File: src/rtl/cache_fill_fsm.sv
// Cache miss fill initiator: issues one read per block word, writes the in-order
// responses into the data array, then writes the tag and pulses fill_done.
module cache_fill_fsm #(
  parameter int ADDR_WIDTH  = 16,
  parameter int BLOCK_WORDS = 8,
  parameter int MEM_LATENCY = 4
) (
  input  logic                           clk,
  input  logic                           rst,
  input  logic                           miss_detected,
  input  logic [ADDR_WIDTH-1:0]          miss_address,
  output logic                           fsm_busy,
  output logic                           memory_enable,
  output logic [ADDR_WIDTH-1:0]          memory_address,
  input  logic                           memory_data_valid,
  input  logic [15:0]                    memory_data_in,
  output logic                           write_data_array,
  output logic [$clog2(BLOCK_WORDS)-1:0] cache_word_offset,
  output logic [15:0]                    cache_data_out,
  output logic                           write_tag_array,
  output logic                           fill_done
);

  localparam int OFFW = $clog2(BLOCK_WORDS);
  localparam int CNTW = OFFW + 1;
  localparam logic [ADDR_WIDTH-1:0] BLK_MASK = ~ADDR_WIDTH'(2 * BLOCK_WORDS - 1);

  // Memory latency is only a property of the attached memory; the FSM tracks
  // responses by count, so the parameter is checked but never counted.
  if ((BLOCK_WORDS < 2) || ((BLOCK_WORDS & (BLOCK_WORDS - 1)) != 0) || (MEM_LATENCY < 1)) begin : g_bad_params
    $error("cache_fill_fsm: BLOCK_WORDS must be a power of two >= 2 and MEM_LATENCY >= 1");
  end

  typedef enum logic {
    IDLE = 1'b0,
    FILL = 1'b1
  } state_t;

  state_t                r_state;
  state_t                w_next_state;
  logic [ADDR_WIDTH-1:0] r_base;
  logic [CNTW-1:0]       r_issue_cnt;
  logic [OFFW-1:0]       r_recv_cnt;
  logic                  w_issue_pending;
  logic                  w_last_word;

  assign w_issue_pending = (r_issue_cnt < CNTW'(BLOCK_WORDS));
  assign w_last_word     = (r_recv_cnt == OFFW'(BLOCK_WORDS - 1));

  always_ff @(posedge clk) begin
    if (rst) r_state <= IDLE;
    else     r_state <= w_next_state;
  end

  always_ff @(posedge clk) begin
    if (rst) begin
      r_base      <= '0;
      r_issue_cnt <= '0;
      r_recv_cnt  <= '0;
    end else if (r_state == IDLE) begin
      if (miss_detected) begin
        r_base      <= miss_address & BLK_MASK;
        r_issue_cnt <= '0;
        r_recv_cnt  <= '0;
      end
    end else begin
      if (w_issue_pending)   r_issue_cnt <= r_issue_cnt + 1'b1;
      if (memory_data_valid) r_recv_cnt  <= r_recv_cnt + 1'b1;
    end
  end

  always_comb begin
    w_next_state      = r_state;
    fsm_busy          = 1'b0;
    memory_enable     = 1'b0;
    memory_address    = '0;
    write_data_array  = 1'b0;
    cache_word_offset = '0;
    cache_data_out    = '0;
    write_tag_array   = 1'b0;
    fill_done         = 1'b0;
    case (r_state)
      IDLE: begin
        if (miss_detected) w_next_state = FILL;
      end
      FILL: begin
        fsm_busy = 1'b1;
        if (w_issue_pending) begin
          memory_enable  = 1'b1;
          memory_address = r_base + (ADDR_WIDTH'(r_issue_cnt) << 1);
        end
        if (memory_data_valid) begin
          write_data_array  = 1'b1;
          cache_word_offset = r_recv_cnt;
          cache_data_out    = memory_data_in;
          if (w_last_word) begin
            write_tag_array = 1'b1;
            fill_done       = 1'b1;
            w_next_state    = IDLE;
          end
        end
      end
      default: w_next_state = IDLE;
    endcase
  end

endmodule

File: config.mk
export PLATFORM = asap7
export DESIGN_NAME = cache_fill_fsm
export DESIGN_NICKNAME = d
export VERILOG_FILES = /design/src/rtl/cache_fill_fsm.sv
export SDC_FILE = /design/constraint.sdc
export NUM_CORES = 1
export LEC_CHECK = 0
export ABC_CLOCK_PERIOD_IN_PS = 313
export BUFFER_PORTS_ARGS = -buffer_cell BUFx2_ASAP7_75t_R
export CORE_MARGIN = 2
export CORE_UTILIZATION = 48
export CORNER = BC
export CTS_CLUSTER_SIZE = 10
export DETAILED_ROUTE_END_ITERATION = 16
export GPL_TIMING_DRIVEN = 0
export PLACE_DENSITY = 0.86
export SYNTH_ARGS = -nofsm -noshare
export SYNTH_HDL_FRONTEND = slang
export SYNTH_SLANG_ARGS = --single-unit
export TNS_END_PERCENT = 10
File: constraint.sdc
# times in ps, capacitances in fF
create_clock -name clk -period 313 [get_ports clk]
set_input_delay 46.95 -clock clk [delete_from_list [all_inputs] [get_ports clk]]
set_output_delay 46.95 -clock clk [all_outputs]
set_load 1 [all_outputs]
File: asap7_excerpts/config.mk
# From asap7/config.mk (excerpt)
# The design's config.mk overrides what is set with ?=.
export DONT_USE_CELLS          = *x1p*_ASAP7* *xp*_ASAP7*
export DONT_USE_CELLS          += SDF* ICG*
export IO_PLACER_H             ?= M4
export IO_PLACER_V             ?= M5
export MIN_ROUTING_LAYER       ?= M2
export MIN_CLK_ROUTING_LAYER   ?= M4
export MAX_ROUTING_LAYER       ?= M7
File: asap7_excerpts/tech.lef
# From asap7/lef/asap7_tech_1x_201209.lef (excerpt)
LAYER M1
  TYPE ROUTING ;
  DIRECTION VERTICAL ;
  PITCH 0.036 ;
  WIDTH 0.018 ;
END M1
LAYER M2
  TYPE ROUTING ;
  DIRECTION HORIZONTAL ;
  WIDTH 0.018 ;
  PITCH 0.045 0.036 ;
END M2
LAYER M3
  TYPE ROUTING ;
  DIRECTION VERTICAL ;
  PITCH 0.036 ;
  WIDTH 0.018 ;
END M3
LAYER M4
  TYPE ROUTING ;
  DIRECTION HORIZONTAL ;
  PITCH 0.048 ;
  WIDTH 0.024 ;
END M4
LAYER M5
  TYPE ROUTING ;
  DIRECTION VERTICAL ;
  PITCH 0.048 ;
  WIDTH 0.024 ;
END M5
LAYER M6
  TYPE ROUTING ;
  DIRECTION HORIZONTAL ;
  PITCH 0.064 ;
  WIDTH 0.032 ;
END M6
LAYER M7
  TYPE ROUTING ;
  DIRECTION VERTICAL ;
  PITCH 0.064 ;
  WIDTH 0.032 ;
  TYPE ROUTING ;
  DIRECTION VERTICAL ;
END M7
# From asap7/lef/asap7sc7p5t_28_R_1x_220121a.lef (excerpt)
SITE asap7sc7p5t
  CLASS CORE ;
  SIZE 0.054 BY 0.270 ;
END asap7sc7p5t
File: asap7_excerpts/setRC.tcl
# From asap7/setRC.tcl (excerpt)
# kohm/um and fF/um, for estimates until the routed wires are extracted.
set_layer_rc -layer M2 -resistance 4.62311E-02 -capacitance 1.84542E-01
set_layer_rc -layer M3 -resistance 3.63251E-02 -capacitance 1.53955E-01
set_layer_rc -layer M4 -resistance 2.03083E-02 -capacitance 1.89434E-01
set_layer_rc -layer M5 -resistance 1.93005E-02 -capacitance 1.71593E-01
set_layer_rc -layer M6 -resistance 1.18619E-02 -capacitance 1.76146E-01
set_layer_rc -layer M7 -resistance 1.25311E-02 -capacitance 1.47030E-01
set_wire_rc -signal -resistance 3.23151E-02 -capacitance 1.73323E-01
set_wire_rc -clock -resistance 5.13971E-02 -capacitance 1.44549E-01
File: asap7_excerpts/cells.lib
/* Excerpt of the cell library that the flow read, with its values unchanged. It holds, for a
   selection of cell families, the type with the most total area after synthesis of run 1. It also
   covers part of the worst setup path after layout of run 1. Delay tables are given for some arcs
   of that path, cut to the rows and columns near its slews and loads. Units and nominal conditions,
   the same in each file, are given once. Everything else is left out. */
/* asap7/lib/NLDM/asap7sc7p5t_INVBUF_RVT_FF_nldm_220122.lib.gz */
library (asap7sc7p5t_INVBUF_RVT_FF_nldm_211120) {
  delay_model : table_lookup;
  capacitive_load_unit (1,ff);
  leakage_power_unit : "1pW";
  time_unit : "1ps";
  voltage_unit : "1V";
  nom_temperature : 0;
  nom_voltage : 0.77;
  operating_conditions (PVT_0P77V_0C) {
    process : 1;
    temperature : 0;
    voltage : 0.77;
  }
  lu_table_template (delay_template_7x7_x1) {
    variable_1 : input_net_transition;
    variable_2 : total_output_net_capacitance;
  }
  cell (BUFx2_ASAP7_75t_R) {
    area : 0.0729;
    pin (Y) {
      direction : output;
      function : "A";
      timing () {
        related_pin : "A";
        timing_sense : positive_unate;
        timing_type : combinational;
        cell_fall (delay_template_7x7_x1) {
          index_1 ("10, 20");
          index_2 ("1.44, 2.88, 5.76");
          values ( \
            "15.033, 17.2451, 21.0313", \
            "18.1586, 20.3794, 24.1683" \
          );
        }
      }
    }
    pin (A) {
      direction : input;
      capacitance : 0.577042;
    }
  }
  cell (BUFx3_ASAP7_75t_R) {
    area : 0.08748;
    pin (Y) {
      direction : output;
      function : "A";
      timing () {
        related_pin : "A";
        timing_sense : positive_unate;
        timing_type : combinational;
        cell_rise (delay_template_7x7_x1) {
          index_1 ("10, 20, 40, 80");
          index_2 ("11.52, 23.04");
          values ( \
            "22.9715, 33.2555", \
            "25.6585, 35.9459", \
            "29.4169, 39.6587", \
            "34.2457, 44.549" \
          );
        }
      }
    }
    pin (A) {
      direction : input;
      capacitance : 0.693513;
    }
  }
  cell (INVx2_ASAP7_75t_R) {
    area : 0.05832;
    pin (Y) {
      direction : output;
      function : "!A";
      timing () {
        related_pin : "A";
        timing_sense : negative_unate;
        timing_type : combinational;
        cell_fall (delay_template_7x7_x1) {
          index_1 ("5, 10, 20");
          index_2 ("1.44, 2.88, 5.76");
          values ( \
            "4.47426, 6.20442, 9.5891", \
            "5.5889, 7.70026, 11.1566", \
            "7.02784, 9.84565, 14.151" \
          );
        }
      }
    }
    pin (A) {
      direction : input;
      capacitance : 1.32045;
    }
  }
}
/* asap7/lib/NLDM/asap7sc7p5t_OA_RVT_FF_nldm_211120.lib.gz */
library (asap7sc7p5t_OA_RVT_FF_nldm_211120) {
  cell (OA211x2_ASAP7_75t_R) {
    area : 0.11664;
    leakage_power () {
      value : 109.87;
    }
    pin (Y) {
      direction : output;
      function : "(A1 * B * C) + (A2 * B * C)";
    }
    pin (A1) {
      direction : input;
      capacitance : 0.541166;
    }
    pin (A2) {
      direction : input;
      capacitance : 0.570419;
    }
    pin (B) {
      direction : input;
      capacitance : 0.437017;
    }
    pin (C) {
      direction : input;
      capacitance : 0.447261;
    }
  }
}
/* asap7/lib/NLDM/asap7sc7p5t_SIMPLE_RVT_FF_nldm_211120.lib.gz */
library (asap7sc7p5t_SIMPLE_RVT_FF_nldm_250407) {
  lu_table_template (delay_template_7x7) {
    variable_1 : input_net_transition;
    variable_2 : total_output_net_capacitance;
  }
  cell (AND3x1_ASAP7_75t_R) {
    area : 0.08748;
    cell_leakage_power : 64.4823;
    leakage_power () {
      value : 64.4823;
    }
    pin (Y) {
      direction : output;
      function : "(A * B * C)";
    }
    pin (A) {
      direction : input;
      capacitance : 0.653322;
    }
    pin (B) {
      direction : input;
      capacitance : 0.612447;
    }
    pin (C) {
      direction : input;
      capacitance : 0.645417;
    }
  }
  cell (NAND2x1_ASAP7_75t_R) {
    area : 0.08748;
    pin (Y) {
      direction : output;
      function : "(!A) + (!B)";
      timing () {
        related_pin : "A";
        timing_sense : negative_unate;
        timing_type : combinational;
        cell_rise (delay_template_7x7) {
          index_1 ("5, 10, 20");
          index_2 ("1.44, 2.88, 5.76, 11.52");
          values ( \
            "9.7572, 13.6493, 21.2951, 36.4812", \
            "11.4082, 15.3268, 23.0008, 38.2052", \
            "14.6909, 18.764, 26.4519, 41.6977" \
          );
        }
      }
    }
    pin (A) {
      direction : input;
      capacitance : 1.07898;
    }
    pin (B) {
      direction : input;
      capacitance : 1.08055;
    }
  }
  cell (NOR2x1_ASAP7_75t_R) {
    area : 0.08748;
    cell_leakage_power : 45.8729;
    leakage_power () {
      value : 45.8729;
    }
    pin (Y) {
      direction : output;
      function : "(!A * !B)";
      timing () {
        related_pin : "B";
        timing_sense : negative_unate;
        timing_type : combinational;
        cell_fall (delay_template_7x7) {
          index_1 ("20, 40, 80");
          index_2 ("0.72, 1.44");
          values ( \
            "8.81029, 11.4265", \
            "11.1162, 14.5169", \
            "14.1667, 18.6409" \
          );
        }
      }
    }
    pin (A) {
      direction : input;
      capacitance : 1.08944;
    }
    pin (B) {
      direction : input;
      capacitance : 1.10419;
    }
  }
}
/* asap7/lib/NLDM/asap7sc7p5t_SEQ_RVT_FF_nldm_220123.lib */
library (asap7sc7p5t_SEQ_RVT_FF_nldm_220123) {
  lu_table_template (delay_template_7x7) {
    variable_1 : input_net_transition;
    variable_2 : total_output_net_capacitance;
  }
  cell (DFFHQNx1_ASAP7_75t_R) {
    area : 0.2916;
    leakage_power () {
      value : 150.698;
    }
    pin (QN) {
      direction : output;
      function : "IQN";
      timing () {
        related_pin : "CLK";
        timing_sense : non_unate;
        timing_type : rising_edge;
        cell_rise (delay_template_7x7) {
          index_1 ("20, 40, 80");
          index_2 ("1.44, 2.88, 5.76");
          values ( \
            "41.225, 46.6707, 55.7888", \
            "44.9369, 50.3807, 59.4977", \
            "49.7606, 55.2055, 64.3239" \
          );
        }
      }
    }
    pin (CLK) {
      direction : input;
      capacitance : 0.52201;
    }
    pin (D) {
      direction : input;
      capacitance : 0.62135;
    }
    ff (IQN,IQNN) {
      clocked_on : "CLK";
      next_state : "!D";
    }
  }
}
## Cells and area after synthesis of run 1, for the excerpt's cell types

Instances and area:

| cell type | count | area (um^2) |
|---|---|---|
| DFFHQNx1 | 20 | 5.832 |
| AND3x1 | 24 | 2.100 |
| NOR2x1 | 16 | 1.400 |
| OA211x2 | 12 | 1.400 |
| NAND2x1 | 13 | 1.137 |
| BUFx2 | 8 | 0.583 |
| BUFx3 | 2 | 0.175 |
| INVx2 | 1 | 0.058 |
| types not in the excerpt (15) | 40 | 3.689 |
| total | 136 | 16.373 |

## Cell delays on the worst setup path of the routed design of run 1

Loads are pin plus wire capacitance. Wire resistance can move a delay away from a plain table lookup.

| launch | value |
|---|---|
| kind | flip-flop to output port |
| clock arrival at the launching flip-flop | 33.7 ps |

Arcs:

| cell type | arc | edge in and out | input wire delay (ps) | slew at the input (ps) | fanout | output load (fF) | arc delay (ps) | output arrival (ps) |
|---|---|---|---|---|---|---|---|---|
| DFFHQNx1 | CLK -> QN | rise -> rise | 0.0 | 25.2 | 1 | 1.49 | 42.3 | 76.0 |
| BUFx6f | A -> Y | rise -> rise | 0.1 | 17.6 | 10 | 11.37 | 18.5 | 94.7 |
| INVx2 | A -> Y | rise -> fall | 1.1 | 16.2 | 3 | 2.48 | 8.2 | 104.1 |
| NAND2x1 | A -> Y | fall -> rise | 0.2 | 10.2 | 4 | 4.73 | 20.1 | 124.3 |
| BUFx3 | A -> Y | rise -> rise | 0.5 | 37.8 | 10 | 12.24 | 28.8 | 153.6 |
| NOR2x1 | B -> Y | rise -> fall | 1.7 | 29.8 | 1 | 0.88 | 10.6 | 165.9 |
| BUFx2 | A -> Y | fall -> fall | 0.1 | 12.1 | 1 | 1.31 | 15.4 | 181.4 |

| end of the path | value |
|---|---|
| data arrival time | 181.6 ps |
| data required time | 266.0 ps |
| setup slack | 84.5 ps |

==> results by group, run 1 <==
STA
  • # setup viols final: 0
  • Min cycle time layout: 228.5 ps
  • Relative slew slack: 0.8700
  • Clock skew: 2.401 ps
  • Hold Vio Cnt, Final: 0
  • Final TNS setup: 0 ps
  • Slew @ Worst Pin: around 42 ps
  • RSZ-0062 raised after global routing: false
  • Fmax: ~4.4 GHz
  • Final Slew Violations: 0
  • Tcrit/Tclk final: 0.7301

Flow run
  • Max Cap Violations: 0

Final layout
  • Area growth, synth to finish: 40.70%
  • Post-layout util: 0.7032
  • Final #Nets: 247
  • Register area: 5.832 um2
  • Layout cell share with drive strength beyond 1: 0.5238
  • Multi-input logic area: 8.748 um2
  • FILL cells: 173
  • ANT cells: 0

Logic synthesis
  • Synth area leaders: DFFHQNx1 36%, AND3x1 13%, NOR2x1 8.5%, OA211x2 8.5%, NAND2x1 6.9%
  • Number of synthesized register bits: 20
  • Yosys cell types: 23
  • Syn Inst Count: roughly 140
  • Top-area cell type share of the netlist area: 0.3562
  • Most frequent cells after synthesis: 24 x AND3x1, 20 x DFFHQNx1, 16 x NOR2x1
  • Seq/Total Area, Yosys: 0.3562
  • Most frequent cell after synthesis: AND3x1
  • Yosys warning total: 1
  • Fraction of registers with async set/reset: 0
  • Top_reg_cell synth: DFFHQNx1
  • Syn nets: 172
  • Area leader, netlist: DFFHQNx1
  • Syn_area_per_cell: approximately 0.12 um2
  • Synthesized area: 16.37 um2

Routing
  • DR WL/cell: 1.849 um
  • Drt pass-1 iters: 2
  • DRT iter0 DRCs: 29
  • Detail Route Antenna Nets: 0
  • M2 WL: around 200 um
  • Via/cell ratio: 6.036
  • M4 routed WL: 73 um
  • Final wirelength: between 400 and 500 um
  • Vias: roughly 1.5k
  • M3 wire length: roughly 180 um
  • DRC: 0

GRT
  • Grt total ovfl: 0
  • Vias in the first global route: around 1.4k
  • M2 GRT Util: 0.1302
  • Global route hottest layer: M2
  • Total track usage: 0.05544
  • M3 usage: 0.09031
  • Largest net degree at the start of global routing: 12
  • First-pass GRT wire length: 723 um
  • M4 Usage GRT: 0.04208

Die
  • Die Height: 9.840 um
  • Rows: 21
  • I/O pin total: 76
  • Core area: 32.76 um2
  • Initial core utilization: 0.4998
  • Die area: slightly below 100 um2
  • Die W: ~10 um

Worst setup path
  • Setup Crit Path Kind: flip-flop to output port
  • R2R cell count: 4
  • End of the worst register-to-register path: r_base[12]
  • Crit. Startpoint: r_state
  • Crit Path Max Fanout: 10
  • Worst R2R Start: r_state
  • Worst setup path endpoint: memory_address[14]
  • WP data required: 266 ps
  • CP endpoint kind: output port
  • Critical path startpoint category: flip-flop
  • Arrival time worst endpoint: 182 ps
  • R2r setup slk: between 150 and 200 ps

Clock tree
  • CTS Hold Bufs: 0
  • Clock Latency Late Sink: 34 ps
  • Clock sinks: 20
  • Clock slew at reported path FFs: 26 ps
  • Postcts setup bufs: 0
  • Resized cells post-CTS: 0
  • H-tree level count: 1
  • Clock root cell: BUFx2
  • CTS tree: built
  • Clock buffer count from CTS: 3
  • Clk buf depth: 2

Placement
  • Gpl congestion: 0.5351
  • Placed wire-length estimate: 389.1 um
  • PortBufs: 70

Power and ir drop
  • Leak Pwr: 13.89 nW
  • Power Dens Cells: around 9000 mW/mm2
  • Max IR drop VDD: ~4.2 mV

Outcome
  • Status: finished clean

Hold path
  • HP Class: primary input to flip-flop
## how the worst min path moves through the flow
stage	to	slack [ps]	depth (start not counted)	from
6_report	r_base[14]	30	2	miss_address[14]
2_1_floorplan	r_state	47	1	r_recv_cnt[2]
3_5_place_dp	r_state	51	1	r_recv_cnt[2]
4_1_cts	r_base[6]	30	2	miss_address[6]
5_1_grt	r_base[12]	28	2	miss_address[12]
3_3_place_gp	r_state	49	1	r_recv_cnt[2]
## worst max-delay path, stage by stage (launching register included)
cell	delay, ps
DFFHQNx1	42
BUFx6f	19
INVx2	8
NAND2x1	20
BUFx3	29
NOR2x1	11
BUFx2	15
## state kept, by name (all words and copies together), names as in the netlist
register / flops
r_base: 12
r_state: 1
r_recv_cnt: 3
r_issue_cnt: 4
## per-layer routing
layer,share of wire,vias to the layer above
M6,0,0
M1,-,609
M2,0.43,780
M3,0.38,117
M4,0.16,15
M5,0.028,0
M7,0,-
## cell families (layout without fill, tap and decap cells)
logic type,count (synthesis),count (layout),synth area share
simple gates,64,64,0.3526
buf+inv,26,100,0.1069
compound gates,25,25,0.1817
flops,20,20,0.3562
other cells,1,1,0.002671
## report_power, final
part	total, W	leakage [nW]	internal, W	switching [W]
combinational	0.0000539	10.4	0.0000288	0.0000251
sequential	0.000108	3.24	0.000103	0.00000537
clock	0.0000511	0.217	0.0000207	0.0000303
total	0.000213	13.9	0.000152	0.0000608
## per-stage QoR
step | setup WS [ps] | hold WS [ps] | total power (W) | instance area [um2] | cells
2_1_floorplan | 148.8 | 47.49 | 0.0001455 | 16.37 | 136
6_report | 84.48 | 29.99 | 0.0002129 | 23.04 | 252
3_5_place_dp | 119.7 | 50.54 | 0.0001657 | 22.70 | 248
4_1_cts | 84.07 | 30.28 | 0.0002135 | 23.04 | 252
3_3_place_gp | 120.7 | 49.27 | 0.0001647 | 22.70 | 248
5_1_grt | 77.27 | 28.26 | 0.0002194 | 23.04 | 252
## layout make-up
class,count,area share
repair buffers,70,0.2215
multi-input cells,89,0.3797
plain buffers,13,0.05063
tie cells,1,0.001899
flip-flops and latches,20,0.2532
well taps,42,0.05316
inverters,13,0.02532
clock buffers,4,0.01456
## layout by cell type, fill, tap and decap left out, types with 4 or more instances in the layout
cell type  count
AND3x1        24
AO21x1         4
BUFx2         81
DFFHQNx1      20
INVx1         12
NAND2x1       13
NOR2x1        16
OA211x2       12
OA21x2         4
Power figures use the tool's default switching activity.
==> run 2, diff against run 1 <==
- ABC_CLOCK_PERIOD_IN_PS: 313 -> 220
- CORE_UTILIZATION: 48 -> 45
- PLACE_DENSITY: 0.86 -> 0.81
- clock period: 313 -> 220 ps (I/O delays scaled with it)
==> run 2 against run 1 <==
Against the previous run:
- design area rose by 0.13%
- routed wire length grew 0.43%
- die area grew 3.9%
- hold slack got worse by 14 ps
- clock-buffer cell count is the same
- sequential share of layout area about the same
- final cell count unchanged
- clock skew is 0.67 ps lower
- critical path depth did not move
- via count shrank 1.6%
- register-to-register slack worse by 93 ps
- critical path type unchanged
- critical endpoint is now memory_address[13]
==> results by group, run 2 (synthesized netlist as in run 1, its figures left out) <==
Die
  • Die area: 100.6 um2
  • Rows: 21
  • Core area: 33.68 um2
  • Die W: 10.03 um
  • Die Height: 10.03 um
  • I/O pin total: 76
  • Initial core utilization: 0.4861

Routing
  • DRC: 0
  • DR WL/cell: 1.857 um
  • Detail Route Antenna Nets: 0
  • DRT iter0 DRCs: 7
  • Drt pass-1 iters: 3
  • Vias: 1497
  • Via/cell ratio: 5.940
  • Final wirelength: 468 um

Worst setup path
  • Arrival time worst endpoint: between 150 and 200 ps
  • Crit Path Max Fanout: 10
  • Critical path startpoint category: flip-flop
  • WP data required: approximately 190 ps
  • Setup Crit Path Kind: flip-flop to output port
  • CP endpoint kind: output port

STA
  • Hold Vio Cnt, Final: 0
  • Tcrit/Tclk final: 0.9629
  • Slew @ Worst Pin: 42.87 ps
  • Final Slew Violations: 0
  • Relative slew slack: 0.8660
  • Final TNS setup: 0 ps
  • # setup viols final: 0
  • Min cycle time layout: 211.8 ps
  • Clock skew: 1.733 ps
  • RSZ-0062 raised after global routing: false
  • Hold WS: 15.55 ps
  • Fmax: around 4.7 GHz

Final layout
  • Final instance area: approximately 23 um2
  • Largest regs: r_base x12, r_issue_cnt x4, r_recv_cnt x3
  • Most frequent cells in the layout: 81 x BUFx2, 24 x AND3x1, 20 x DFFHQNx1
  • Reg with most FFs: r_base
  • Post-layout util: 0.6848
  • Most common cell after layout, fill and taps aside: BUFx2
  • ANT cells: 0
  • Final #Nets: approximately 250
  • Area growth, synth to finish: 40.88%
  • Layout cell share with drive strength beyond 1: 0.5238
  • Max reg flops: 12

Clock tree
  • Clock slew at reported path FFs: 26 ps
  • Clk buf depth: 2
  • Clock buffer count from CTS: 3
  • Clock sinks: 20
  • CTS tree: built
  • Clock root cell: BUFx2
  • CTS Hold Bufs: 0
  • Clock Latency Late Sink: 34 ps
  • H-tree level count: 1

GRT
  • First-pass GRT wire length: just under 700 um
  • Vias in the first global route: 1327
  • Largest net degree at the start of global routing: 12
  • Grt total ovfl: 0
  • Total track usage: 0.05385

Outcome
  • Status: finished clean

Hold path
  • HP Class: primary input to flip-flop

Placement
  • Gpl congestion: between 0.5 and 0.6
  • PortBufs: 70
  • DP Area: 22.70 um2
  • Placed wire-length estimate: 392.9 um

Flow run
  • Max Cap Violations: 0

Power and ir drop
  • Pwr Total: approximately 0.0003 W
  • Leak Pwr: 13.92 nW
  • Power Dens Cells: 13170 mW/mm2
  • Max IR drop VDD: 3.515 mV
## run 2: power by group
group          leakage (nW)  switching [W]  internal (W)
clock                 0.217      0.0000439     0.0000295
sequential             3.24     0.00000758      0.000146
combinational          10.5      0.0000358     0.0000411
total                  13.9      0.0000873      0.000216
## run 2: final timing paths
kind | startpoint | end | slack, ps | cells after the start
max reg2reg | r_state | r_base[7] | 75 | 4
min reg2reg | r_recv_cnt[2] | r_state | 50 | 1
min | miss_address[10] | r_base[10] | 16 | 2
max | r_state | memory_address[13] | 8 | 6
## run 2: metrics by stage
step / std cells / setup WS [ps]
floorplan: 136 / 69.71
CTS: 252 / 5.795
detailed placement: 248 / 47.72
finish: 252 / 8.155
global route: 252 / 1.937
global placement: 248 / 47.89
## run 2: metal layers
metal | track usage | up-vias | wire length (um)
M7 | 0 | - | 0
M6 | 0 | 0 | 0
M5 | 0.01708 | 0 | 17
M4 | 0.04413 | 21 | 85
M3 | 0.08475 | 121 | 171
M2 | 0.1214 | 746 | 194
M1 | - | 609 | -
## run 2: final cells by class
class	instances	area, um2
fillers	204	10.61
multi-input cells	89	8.748
flip-flops and latches	20	5.832
repair buffers	70	5.103
well taps	42	1.225
plain buffers	13	1.196
inverters	13	0.5832
clock buffers	4	0.3353
tie cells	1	0.04374
## run 2: critical path, cell delays in order (launching register included)
cell      delay, ps
DFFHQNx1         42
BUFx6f           18
INVx2             8
NAND2x1          21
BUFx4f           27
NOR2x1            9
BUFx2            15
## run 2: repair_timing
action | in CTS | in global routing
setup endpoints to repair | 0 | 3
setup buffers | 0 | 0
resized for setup | 0 | 1
==> run 3, diff against run 2 <==
- BUFFER_PORTS_ARGS: -buffer_cell BUFx2_ASAP7_75t_R -> -buffer_cell BUFx4_ASAP7_75t_R
==> run 3 against run 2 <==
Against the previous run:
- design area rose by 8.5%
- clock-buffer cell count fell by 1
- sequential share of layout area fell by 2.0 points
- non-clock buffer count did not move
- critical path type unchanged
- critical endpoint is now cache_data_out[8]
==> results by group, run 3 (synthesized netlist as in run 1, its figures left out) <==
Die
  • Initial core utilization: 0.4861
  • Die W: 10.03 um
  • Core area: 33.68 um2
  • Die Height: between 10 and 15 um
  • Rows: 21
  • Die area: 100.6 um2
  • I/O pin total: 76

Worst setup path
  • WP data required: around 190 ps
  • Crit Path Max Fanout: 10
  • R2r setup slk: 76 ps
  • Critical path startpoint category: flip-flop
  • Max stage delay on crit path: between 40 and 50 ps
  • Arrival time worst endpoint: 182 ps
  • Crit-path cells: BUFx6f > INVx2 > BUFx3 > BUFx4f > AND3x1 > BUFx4
  • Setup Crit Path Kind: flip-flop to output port
  • Crit-path slowest cell: DFFHQNx1
  • Worst R2R Start: r_state
  • CP endpoint kind: output port
  • Largest delay share family, worst path: buffers and inverters
  • Crit. Startpoint: r_state
  • Buf/Inv on CP: 5

STA
  • Tcrit/Tclk final: 0.9754
  • Clock skew: 1.708 ps
  • Fmax: ~4.7 GHz
  • RSZ-0062 raised after global routing: true
  • Hold WS: approximately 22 ps
  • Hold Vio Cnt, Final: 0
  • Slew @ Worst Pin: 42.83 ps
  • # setup viols final: 0
  • Min cycle time layout: 214.6 ps
  • Relative slew slack: 0.8662
  • Final Slew Violations: 0

Final layout
  • Final instance area: between 20 and 30 um2
  • Area growth, synth to finish: 52.81%
  • Layout cell share with drive strength beyond 1: 0.5215
  • Max reg flops: 12
  • Most common cell after layout, fill and taps aside: BUFx4
  • Largest regs: r_base x12, r_issue_cnt x4, r_recv_cnt x3
  • Non-Filler Instances: around 250
  • Most frequent cells in the layout: 70 x BUFx4, 24 x AND3x1, 20 x DFFHQNx1
  • Register area: 5.832 um2
  • ANT cells: 0
  • Reg with most FFs: r_base
  • FILL cells: 180
  • Multi-input logic area: between 8 and 9 um2
  • Final #Nets: roughly 250

Routing
  • DRC: 0
  • Detail Route Antenna Nets: 0
  • Vias: 1492
  • DR WL/cell: 1.944 um
  • Drt pass-1 iters: 2
  • Final wirelength: 488 um
  • Via/cell ratio: 5.944
  • DRT iter0 DRCs: 20

GRT
  • First-pass GRT wire length: 755 um
  • Largest net degree at the start of global routing: 11
  • Grt total ovfl: 0
  • Vias in the first global route: 1428
  • Total track usage: 0.05882

Flow run
  • Max Cap Violations: 0

Power and ir drop
  • Leak Pwr: between 15 and 20 nW
  • Sequential fraction of design power: 0.504
  • Max IR drop VDD: 3.498 mV
  • Comb power frac: 0.299
  • Pint: 0.0002193 W
  • Power Dens Cells: about 12000 mW/mm2
  • Power share of the clock group: 0.197
  • Psw: around 0.000085 W
  • Pwr Total: 0.0003041 W
  • Sw Ratio: 0.2788

Clock tree
  • Clk buf depth: 2
  • CTS Hold Bufs: 0
  • Postcts setup bufs: 0
  • Clock Latency Late Sink: 33 ps
  • Clock slew at reported path FFs: 24 ps
  • Resized cells post-CTS: 0
  • Clock sinks: 20
  • CTS tree: built
  • H-tree level count: 1
  • Clock buffer count from CTS: 3
  • Clock root cell: BUFx2

Hold path
  • Hold Crit Start: miss_address[10]
  • HP Class: primary input to flip-flop

Placement
  • DP Area: 24.74 um2
  • PortBufs: 70
  • Placed wire-length estimate: 415.8 um
  • Placed insts: 248
  • Gpl congestion: 0.5710

Outcome
  • Status: finished clean
run 3: cell types whose count changed in the layout (fill, tap and decap cells not counted):
cell | previous run | this run
BUFx2 | 81 | 11
BUFx4 | 0 | 70
BUFx4f | 3 | 1
BUFx6f | 2 | 3
run 3: metal layers:
metal | vias up | share of wire | GRT usage | routed length [um]
M1 | 608 | - | - | -
M5 | 0 | 0.039 | 0.01833 | 19
M4 | 19 | 0.19 | 0.05547 | 93
M3 | 107 | 0.38 | 0.09681 | 187
M2 | 758 | 0.39 | 0.1218 | 188
M6 | 0 | 0 | 0 | 0
M7 | - | 0 | 0 | 0
run 3: layout make-up:
cell class                      count  share of cell area
Inverter                           13             0.02331
Clock buffer                        3            0.008741
Timing Repair Buffer               70              0.2855
Tie cell                            1            0.001748
Sequential cell                    20              0.2331
Multi-Input combinational cell     89              0.3497
Tap cell                           42             0.04895
Buffer                             13             0.04895
run 3: power by group through the flow:
stage                     combinational, W  sequential (W)   clock, W
final                            0.0000909        0.000153  0.0000599
after global routing             0.0000950        0.000154  0.0000639
after CTS                        0.0000909        0.000153  0.0000607
after detailed placement         0.0000906        0.000159          0
after global placement           0.0000896        0.000159          0
after floorplan                  0.0000489        0.000158          0
run 3: final timing paths:
kind                                          end  cells after the start
worst max register to register         r_base[13]                      4
worst min-delay path                   r_base[10]                      2
worst min register to register            r_state                      1
worst max-delay path            cache_data_out[8]                      6
run 3: metrics by stage:
step / setup TNS [ps] / utilization / setup slack [ps]
4_1_cts: 0 / 0.7411 / 1.052
2_1_floorplan: 0 / - / 69.71
5_1_grt: -5.785 / 0.7429 / -1.621
6_report: 0 / 0.7429 / 5.414
3_5_place_dp: 0 / 0.7346 / 42.24
3_3_place_gp: 0 / 0.7346 / 43.33
run 3: worst register-to-register path: cells and delay by family, from the launching register on:
| family | cells | stage delay [ps] |
|---|---|---|
| buf+inv | 2 | 49 |
| flops | 1 | 41 |
| simple gates | 1 | 25 |
| compound gates | 1 | 24 |
